## src/rtl/display_scan_ctrl.sv

```systemverilog
// Time-multiplexed scan controller for a 4-digit common-anode 7-segment display.
// Optional build macro LEADING_ZERO_BLANK_EN blanks a zero hour-tens digit.
module display_scan_ctrl #(
  parameter int DIGIT_TICKS = 25000,
  parameter int GUARD_TICKS = 250,
  parameter int BLINK_TICKS = 50000000
) (
  input  logic        clk,
  input  logic        rst_n,
  input  logic        en,
  input  logic [15:0] digits,
  input  logic [3:0]  blink_mask,
  output logic [3:0]  bcd_out,
  output logic [3:0]  an,
  output logic [1:0]  digit_sel,
  output logic        bad_bcd
);

  localparam int DW = (DIGIT_TICKS > 2) ? $clog2(DIGIT_TICKS) : 1;
  localparam int BW = (BLINK_TICKS > 2) ? $clog2(BLINK_TICKS) : 1;
  localparam logic [DW-1:0] C_DIG_LAST = DW'(DIGIT_TICKS - 1);
  localparam logic [DW-1:0] C_GUARD    = DW'(GUARD_TICKS);
  localparam logic [BW-1:0] C_BLK_LAST = BW'(BLINK_TICKS - 1);

  logic [DW-1:0] r_dwell;
  logic [1:0]    r_sel;
  logic [15:0]   r_shadow;
  logic [BW-1:0] r_blink;
  logic          r_phase;
  logic [3:0]    r_an;
  logic [3:0]    r_bcd;
  logic          r_bad;

  logic          w_dwell_tc;
  logic [DW-1:0] w_dwell_nxt;
  logic [1:0]    w_sel_nxt;
  logic [15:0]   w_shadow_nxt;
  logic          w_blink_tc;
  logic [BW-1:0] w_blink_nxt;
  logic          w_phase_nxt;
  logic [3:0]    w_nibble;
  logic          w_valid;
  logic          w_blanked;
  logic          w_lz_blank;
  logic          w_lit;
  logic [3:0]    w_an_nxt;
  logic [3:0]    w_bcd_nxt;

  // Outputs are computed from next-state values so an, bcd_out and digit_sel
  // all change on the same edge as the dwell counter they describe.
  always_comb begin
    w_dwell_tc   = (r_dwell == C_DIG_LAST);
    w_dwell_nxt  = w_dwell_tc ? '0 : r_dwell + 1'b1;
    w_sel_nxt    = w_dwell_tc ? r_sel + 2'd1 : r_sel;
    w_shadow_nxt = (w_dwell_tc && (r_sel == 2'd3)) ? digits : r_shadow;

    w_blink_tc   = (r_blink == C_BLK_LAST);
    w_blink_nxt  = w_blink_tc ? '0 : r_blink + 1'b1;
    w_phase_nxt  = r_phase ^ w_blink_tc;

    w_nibble     = w_shadow_nxt[{w_sel_nxt, 2'b00} +: 4];
    w_valid      = (w_nibble <= 4'd9);
    w_blanked    = w_phase_nxt & blink_mask[w_sel_nxt];
`ifdef LEADING_ZERO_BLANK_EN
    w_lz_blank   = (w_sel_nxt == 2'd3) && (w_shadow_nxt[15:12] == 4'd0);
`else
    w_lz_blank   = 1'b0;
`endif
    w_lit        = en && w_valid && !w_blanked && !w_lz_blank &&
                   (w_dwell_nxt >= C_GUARD);

    w_an_nxt     = 4'b1111;
    if (w_lit) begin
      w_an_nxt[w_sel_nxt] = 1'b0;
    end
    w_bcd_nxt    = w_valid ? w_nibble : 4'd0;
  end

  always_ff @(posedge clk) begin
    if (!rst_n) begin
      r_dwell  <= '0;
      r_sel    <= 2'd0;
      r_shadow <= 16'h0000;
      r_blink  <= '0;
      r_phase  <= 1'b0;
      r_an     <= 4'b1111;
      r_bcd    <= 4'd0;
      r_bad    <= 1'b0;
    end else begin
      r_dwell  <= w_dwell_nxt;
      r_sel    <= w_sel_nxt;
      r_shadow <= w_shadow_nxt;
      r_blink  <= w_blink_nxt;
      r_phase  <= w_phase_nxt;
      r_an     <= w_an_nxt;
      r_bcd    <= w_bcd_nxt;
      r_bad    <= r_bad | ~w_valid;
    end
  end

  assign bcd_out   = r_bcd;
  assign an        = r_an;
  assign digit_sel = r_sel;
  assign bad_bcd   = r_bad;

endmodule

```

## config.mk

```make
export PLATFORM = ihp-sg13g2
export DESIGN_NAME = display_scan_ctrl
export DESIGN_NICKNAME = d
export VERILOG_FILES = /design/src/rtl/display_scan_ctrl.sv
export SDC_FILE = /design/constraint.sdc
export NUM_CORES = 1
export LEC_CHECK = 0
export BUFFER_PORTS_ARGS = -buffer_cell sg13g2_buf_2
export CAP_MARGIN = 20
export CORE_AREA = 22 22 132 135
export CTS_BUF_LIST = sg13g2_buf_8
export DETAILED_ROUTE_END_ITERATION = 8
export DIE_AREA = 0 0 154 157
export HOLD_SLACK_MARGIN = 0.05
export PLACE_DENSITY = 0.82
export RECOVER_POWER = 100
export SLEW_MARGIN = 20
export SYNTH_ARGS = -nofsm -noshare
export SYNTH_HDL_FRONTEND = slang
export SYNTH_SLANG_ARGS = --single-unit
```

## constraint.sdc

```tcl
create_clock -name clk -period 1.45 [get_ports clk]
set_input_delay 0 -clock clk [delete_from_list [all_inputs] [get_ports clk]]
set_output_delay 0 -clock clk [all_outputs]
set_load 0.05 [all_outputs]
```

==> results.ini, run 1 <==
[status]
run_status = finished, violations left
violations = fanout limit, setup timing

[synthesis]
yosysWarnings = 1
ys_seq_elements = 69
syn_area_um2 = 6400
synthFlopType = dfrbpq_1
yosys-top-cells-area = dfrbpq_1, mux2_1, nor2_1
yosysSeqAreaShare_pct = 52.8
synth_top_area_cell = dfrbpq_1
syn_inst = 348
synth_top_area_share_pct = 52.8
avgSynthCellArea_um2 = 18.4
ys_types = 30

[timing]
finClkSkew_ns = 0.00424
clock.fmax_ghz = 0.630
rsz0062_at_grt = true
maxSlewViolCount = 0
hold_viol = 0
post-route-period-util_pct = 110
worst_pin_slew_ns = 0.329
fin_ws_ns = -0.138
setup_viol = 14
period_needed_ns = 1.59
slew_headroom_pct = 86.9
drv_fanout = 1

[clock_tree]
numCtsBuffers = 17
htreeDepth = 4
clockBufferDepth = 2
clkSlewWorstSetupHoldPaths_ns = 0.03
clock_sinks = 69
cts-root-buf = buf_8
tritoncts = built
clk_latency_ns = 0.23

[finish]
antennaDiodeCount = 0
nNetsFinal = 589
fin_util_pct = 72.1
layout_commonest_cell = buf_1
drive_above_1_share_pct = 12.4
syn_to_final_growth_pct = 35.7
layout_common_cells = buf_1, tiehi, dfrbpq_1, nor2_1, buf_2
design_area_um2 = 8690
nFillCells = 496

[worst_setup_path]
worstSetupPathType = register to register
critical_path_arrival_ns = 1.67
timing.rr.start = r_dwell[10]$_SDFF_PN0_
r2r_cells = 9
cp_max_fo = 4
start_kind = register
crit_path_end_kind = register
r2r_setup_slack_ns = -0.14
critical_path_required_ns = 1.53
worst_r2r_endpoint = an[1]$_SDFF_PN1_

[floorplan]
die_height_um = 157
io-pin-count = 34
core-area_um2 = 12000
die_x_um = 154
start_util_pct = 53.1
die_area_um2 = 24200
rows = 29
floorplan.tapcells = 0

[route]
metal4_length_um = 689
wl_mm = 12.8
vias = 3130
dr_wl_metal3_mm = 4.56
post_drt_wl_per_cell_um = 22.0
via_per_inst = 5.41
drtIter0Drc = 201
ant_nets = 0
firstDrtPassIters = 4
wl_metal2_mm = 7.49
drcViolationCount = 0

[run]
max_cap_violations = 0

[placement]
post-place-ws_ns = -0.125
numPortBuffers = 33
placement.cell_area_um2 = 7630
gp_congestion = 0.517
post-dp-hpwl_mm = 8.29

[hold_path]
hp-start = digits[9]
hold_depth = 3
holdPathEnd = r_shadow[9]$_SDFF_PN0_
hold_path_class = input pin to register

[grt]
grt_pass1_vias = 3104
grt_pass1_wl_mm = 19.2
grt_max_degree = 17
antenna_found_initial = 0
gr-usage-all-layers_pct = 7.10
grt_overflow = 0

[power]
total_power_w = 0.00415
powerDensity_nw_per_um2 = 477
peakVddDrop_v = 0.00834
power.leakage_nw = 272

kinds of logic (layout without fill, tap and decap cells):
family | after synthesis | after routing | share of synthesized area [%]
multiplexers | 27 | 27 | 8.90
flip-flops | 69 | 69 | 52.8
other | 1 | 69 | 0.113
AND/OR/NAND/NOR | 166 | 166 | 23.5
buffers and inverters | 30 | 193 | 3.09
AO/OA/AOI/OAI | 13 | 13 | 2.07
XOR/XNOR | 42 | 42 | 9.52
Yosys cell counts (all sizes together) (7+ instances only):
cell     n
nor2    53
inv     14
xnor2   21
mux2    23
nand4   20
xor2    21
dfrbpq  69
nand2   22
buf     16
and2    24
nor4     7
nor3     7
nand3   15
layer usage:
metal / global-route usage (%) / part of all wire, % / up-vias
Metal4: 0.332 / 5.4 / 8
Metal1: - / - / 1624
Metal5: 0 / 0.10 / -
Metal3: 9.70 / 36 / 131
Metal2: 19.7 / 59 / 1367
critical path: stages, from the launching register on:
cell and delay (ns):
dfrbpq_1 0.19, nor4_1 0.17, and4_1 0.19, buf_1 0.10, nand4_1 0.15, o21ai_1 0.08
a21oi_1 0.09, a221oi_1 0.22, buf_2 0.15, nand4_1 0.11
power by group:
part           internal (W)  switching (W)  total [W]
registers           0.00258     0.00000389    0.00258
clock network      0.000883       0.000552    0.00143
logic             0.0000588      0.0000700   0.000129
total               0.00352       0.000625    0.00415
cell type report:
type,instances,area (µm²),area share (%)
tie cells,69,501,5.76
clock buffers,17,401,4.61
repair buffers,147,1380,15.9
inverters,14,76.2,0.877
flip-flops and latches,69,3390,39.0
clock inverters,15,81.6,0.940
multi-input cells,248,2860,32.9
state kept, by name (all words and copies together), names as in the netlist:
register	count
r_blink	26
bad_bcd	1
r_phase	1
r_shadow	16
an	4
bcd_out	4
r_dwell	15
digit_sel	2
stage by stage:
stage	hold slack [ns]	TNS, ns	std cells
detailed placement	0.199	-1.36	505
CTS	0.0575	-0.165	572
floorplan	0.181	-0.0757	416
finish	0.0710	-1.20	579
global route	0.0633	-3.20	579
global placement	0.191	-0.850	505
worst max-delay path by stage:
stage	startpoint	to	depth (start not counted)
6_report	r_dwell[10]$_SDFF_PN0_	an[1]$_SDFF_PN1_	9
5_1_grt	r_dwell[7]$_SDFF_PN0_	bad_bcd$_SDFF_PN0_	10
4_1_cts	r_blink[13]$_SDFF_PP0_	an[0]$_SDFF_PN1_	8
3_5_place_dp	r_dwell[14]$_SDFF_PN0_	an[1]$_SDFF_PN1_	7
2_1_floorplan	r_blink[2]$_SDFF_PP0_	r_blink[23]$_SDFF_PP0_	7
3_3_place_gp	r_dwell[10]$_SDFF_PN0_	r_shadow[6]$_SDFF_PN0_	8
timing repair:
item	in CTS	in global routing
pin swaps	22	21
setup buffers	18	9
gates resized for setup	5	15
hold endpoints to repair	17	0
endpoints found under the setup margin	30	36
hold buffers	17	0
(Power assumes the default switching activity.)
==> run 2: changes to the inputs <==
--- a/config.mk
+++ b/config.mk
@@ -5,14 +5,15 @@
 export SDC_FILE = /design/constraint.sdc
 export NUM_CORES = 1
 export LEC_CHECK = 0
+export ABC_AREA = 1
 export BUFFER_PORTS_ARGS = -buffer_cell sg13g2_buf_2
 export CAP_MARGIN = 20
-export CORE_AREA = 22 22 132 135
+export CORE_AREA = 22 22 130 133
 export CTS_BUF_LIST = sg13g2_buf_8
 export DETAILED_ROUTE_END_ITERATION = 8
-export DIE_AREA = 0 0 154 157
+export DIE_AREA = 0 0 152 155
 export HOLD_SLACK_MARGIN = 0.05
-export PLACE_DENSITY = 0.82
+export PLACE_DENSITY = 0.81
 export RECOVER_POWER = 100
 export SLEW_MARGIN = 20
 export SYNTH_ARGS = -nofsm -noshare
==> results.ini, run 2 <==
[finish]
largest_reg_flops = 26  ; unchanged
layout_common_cells = buf_1, tiehi, dfrbpq_1, inv_1, nor2_1  ; was buf_1, tiehi, dfrbpq_1, nor2_1, buf_2
largest-register = r_blink  ; unchanged
layout_commonest_cell = buf_1  ; unchanged
design_area_um2 = 8640  ; was 8690 µm²
nNetsFinal = 670  ; was 589
antennaDiodeCount = 0  ; unchanged
drive_above_1_share_pct = 20.9  ; was 12.4%
top_regs = r_blink x26, r_shadow x16, r_dwell x15  ; unchanged
syn_to_final_growth_pct = 42.0  ; was 35.7%

[timing]
clock.fmax_ghz = 0.553  ; was 0.630 GHz
period_needed_ns = 1.81  ; was 1.59 ns
drv_fanout = 1  ; unchanged
whs_ns = 0.103  ; was 0.0710 ns
maxSlewViolCount = 0  ; unchanged
setup_viol = 35  ; was 14
hold_viol = 0  ; unchanged
worst_pin_slew_ns = 0.226  ; was 0.329 ns
finClkSkew_ns = 0.00462  ; was 0.00424 ns
slew_headroom_pct = 91.0  ; was 86.9%
rsz0062_at_grt = true  ; unchanged
post-route-period-util_pct = 125  ; was 110%
fin_ws_ns = -0.357  ; was -0.138 ns

[route]
post_drt_wl_per_cell_um = 19.9  ; was 22.0 µm
firstDrtPassIters = 4  ; unchanged
drtIter0Drc = 270  ; was 201
ant_nets = 0  ; unchanged
wl_mm = 13.1  ; was 12.8 mm
vias = 3432  ; was 3130
via_per_inst = 5.23  ; was 5.41
drcViolationCount = 0  ; unchanged

[clock_tree]
clockBufferDepth = 2  ; unchanged
htreeDepth = 4  ; unchanged
clk_latency_ns = 0.22  ; was 0.23 ns
cts-root-buf = buf_8  ; unchanged
clock_sinks = 69  ; unchanged
tritoncts = built  ; unchanged
clkSlewWorstSetupHoldPaths_ns = 0.03  ; about the same
numCtsBuffers = 17  ; unchanged

[synthesis]
ys_seq_elements = 69  ; unchanged
yosys-top-cells-area = dfrbpq_1, nor2_1, nand2_1  ; was dfrbpq_1, mux2_1, nor2_1
yosysWarnings = 1  ; unchanged
avgSynthCellArea_um2 = 15.2  ; was 18.4 µm²
synth.most_common_cell = nor2_1  ; was dfrbpq_1
yosys-top-cells-count = nor2_1, dfrbpq_1, inv_1  ; was dfrbpq_1, nor2_1, and2_1
synth_top_area_cell = dfrbpq_1  ; unchanged
syn_inst = 401  ; was 348
synth_top_area_share_pct = 55.5  ; was 52.8%
yosysSeqAreaShare_pct = 55.5  ; was 52.8%
ys_types = 26  ; was 30
synthFlopType = dfrbpq_1  ; unchanged
syn_area_um2 = 6090  ; was 6400 µm²

[status]
run_status = finished, violations left  ; unchanged
violations = fanout limit, setup timing  ; unchanged

[floorplan]
rows = 29  ; unchanged
floorplan.tapcells = 0  ; unchanged
core-area_um2 = 11800  ; was 12000 µm²
io-pin-count = 34  ; unchanged
die_area_um2 = 23600  ; was 24200 µm²
start_util_pct = 51.6  ; was 53.1%
die_height_um = 155  ; was 157 µm
die_x_um = 152  ; was 154 µm

[grt]
grt_overflow = 0  ; unchanged
grt_max_degree = 17  ; unchanged
antenna_found_initial = 0  ; unchanged
gr-usage-all-layers_pct = 7.66  ; was 7.10%
grt_pass1_vias = 3262  ; was 3104
grt_pass1_wl_mm = 20.3  ; was 19.2 mm

[worst_setup_path]
crit_path_end_kind = register  ; unchanged
cp_max_fo = 5  ; was 4
worstSetupPathType = register to register  ; unchanged
start_kind = register  ; unchanged
critical_path_arrival_ns = 1.90  ; was 1.67 ns
critical_path_required_ns = 1.54  ; was 1.53 ns

[run]
max_cap_violations = 0  ; unchanged

[power]
power.leakage_nw = 255  ; was 272 nW
powerDensity_nw_per_um2 = 476  ; was 477 nW/µm²
peakVddDrop_v = 0.00397  ; was 0.00834 V

[placement]
gp_congestion = 0.523  ; was 0.517
post-dp-hpwl_mm = 8.83  ; was 8.29 mm
placement.cell_area_um2 = 7600  ; was 7630 µm²
numPortBuffers = 33  ; unchanged

[hold_path]
hold_path_class = input pin to register  ; unchanged

run 2: cell count changes in the layout (fill, tap and decap cells not counted), sizes merged, moves of 7 or more:
| cell | change |
|---|---|
| nand4 | -15 |
| nor2 | +28 |
| xor2 | -20 |
| buf | +34 |
| a21oi | +7 |
| inv | +42 |
| o21ai | +8 |
| nor3 | +25 |
| mux2 | -23 |
| nor2b | +13 |
| dlygate4sd3 | -14 |
| nand2 | +34 |
| and2 | -13 |
| xnor2 | -10 |
run 2: worst paths after layout:
| path | from | end | slack [ns] | cells after the start |
|---|---|---|---|---|
| hold reg to reg | r_blink[13]$_SDFF_PP0_ | r_blink[13]$_SDFF_PP0_ | 0.31 | 2 |
| setup / recovery | r_dwell[3]$_SDFF_PN0_ | an[1]$_SDFF_PN1_ | -0.36 | 17 |
| setup reg to reg | r_dwell[3]$_SDFF_PN0_ | an[1]$_SDFF_PN1_ | -0.36 | 17 |
| hold / removal | digits[7] | r_shadow[7]$_SDFF_PN0_ | 0.10 | 5 |
run 2: cell type report:
type,count,area [µm²]
fillers,499,3140
multi-input cells,263,2530
repair buffers,167,1410
tie cells,69,501
flip-flops and latches,69,3390
inverters,60,352
clock buffers,17,401
clock inverters,11,59.9
run 2: critical path, cell delays in order (launching register included):
cell and delay (ns):
dfrbpq_1 0.18, nor2_2 0.08, inv_2 0.04, nor3_2 0.07
nand2_2 0.08, nor3_2 0.14, nand2_2 0.16, buf_1 0.11
nand2_1 0.06, nor2_2 0.08, nand2_1 0.07, nand2_2 0.07
nor2_2 0.09, nand2_2 0.07, nand2_2 0.05, nand2_2 0.08
nor2b_2 0.11, nand3_1 0.12
run 2: stage by stage:
step	total power (W)	setup WS, ns	utilization (%)	setup TNS, ns	cells
2_1_floorplan	0.00265	-0.193	-	-1.58	469
5_1_grt	0.00423	-0.469	73.3	-9.82	656
3_5_place_dp	0.00270	-0.216	64.5	-2.50	594
6_report	0.00412	-0.357	73.3	-4.77	656
3_3_place_gp	0.00269	-0.140	64.5	-1.55	594
4_1_cts	0.00412	-0.193	71.8	-2.12	651
run 2: power breakdown:
| group | total [W] | switching, W | internal (W) |
|---|---|---|---|
| sequential | 0.00258 | 0.00000443 | 0.00258 |
| clock | 0.00141 | 0.000539 | 0.000874 |
| combinational | 0.000123 | 0.0000715 | 0.0000514 |
run 2: logic make-up after synthesis:
logic type      count (synthesis)  synth area share, %
xor+xnor                       12                 2.86
other cells                     1                0.119
buf+inv                        68                 6.62
simple gates                  223                 30.6
compound gates                 28                 4.26
flops                          69                 55.5
run 2: routing by layer:
layer	track usage, %	vias up	wire length (µm)
Metal5	0	-	65
Metal3	9.39	174	4480
Metal1	-	1755	-
Metal4	0.753	9	961
Metal2	22.4	1494	7580
run 2: what timing repair did:
action / in CTS / in global routing
setup buffers: 28 / 21
hold buffers: 1 / 2
gates resized for setup: 38 / 42
hold endpoints to repair: 2 / 2
setup endpoints to repair: 34 / 47
gates cloned: 0 / 0
pin swaps: 17 / 18
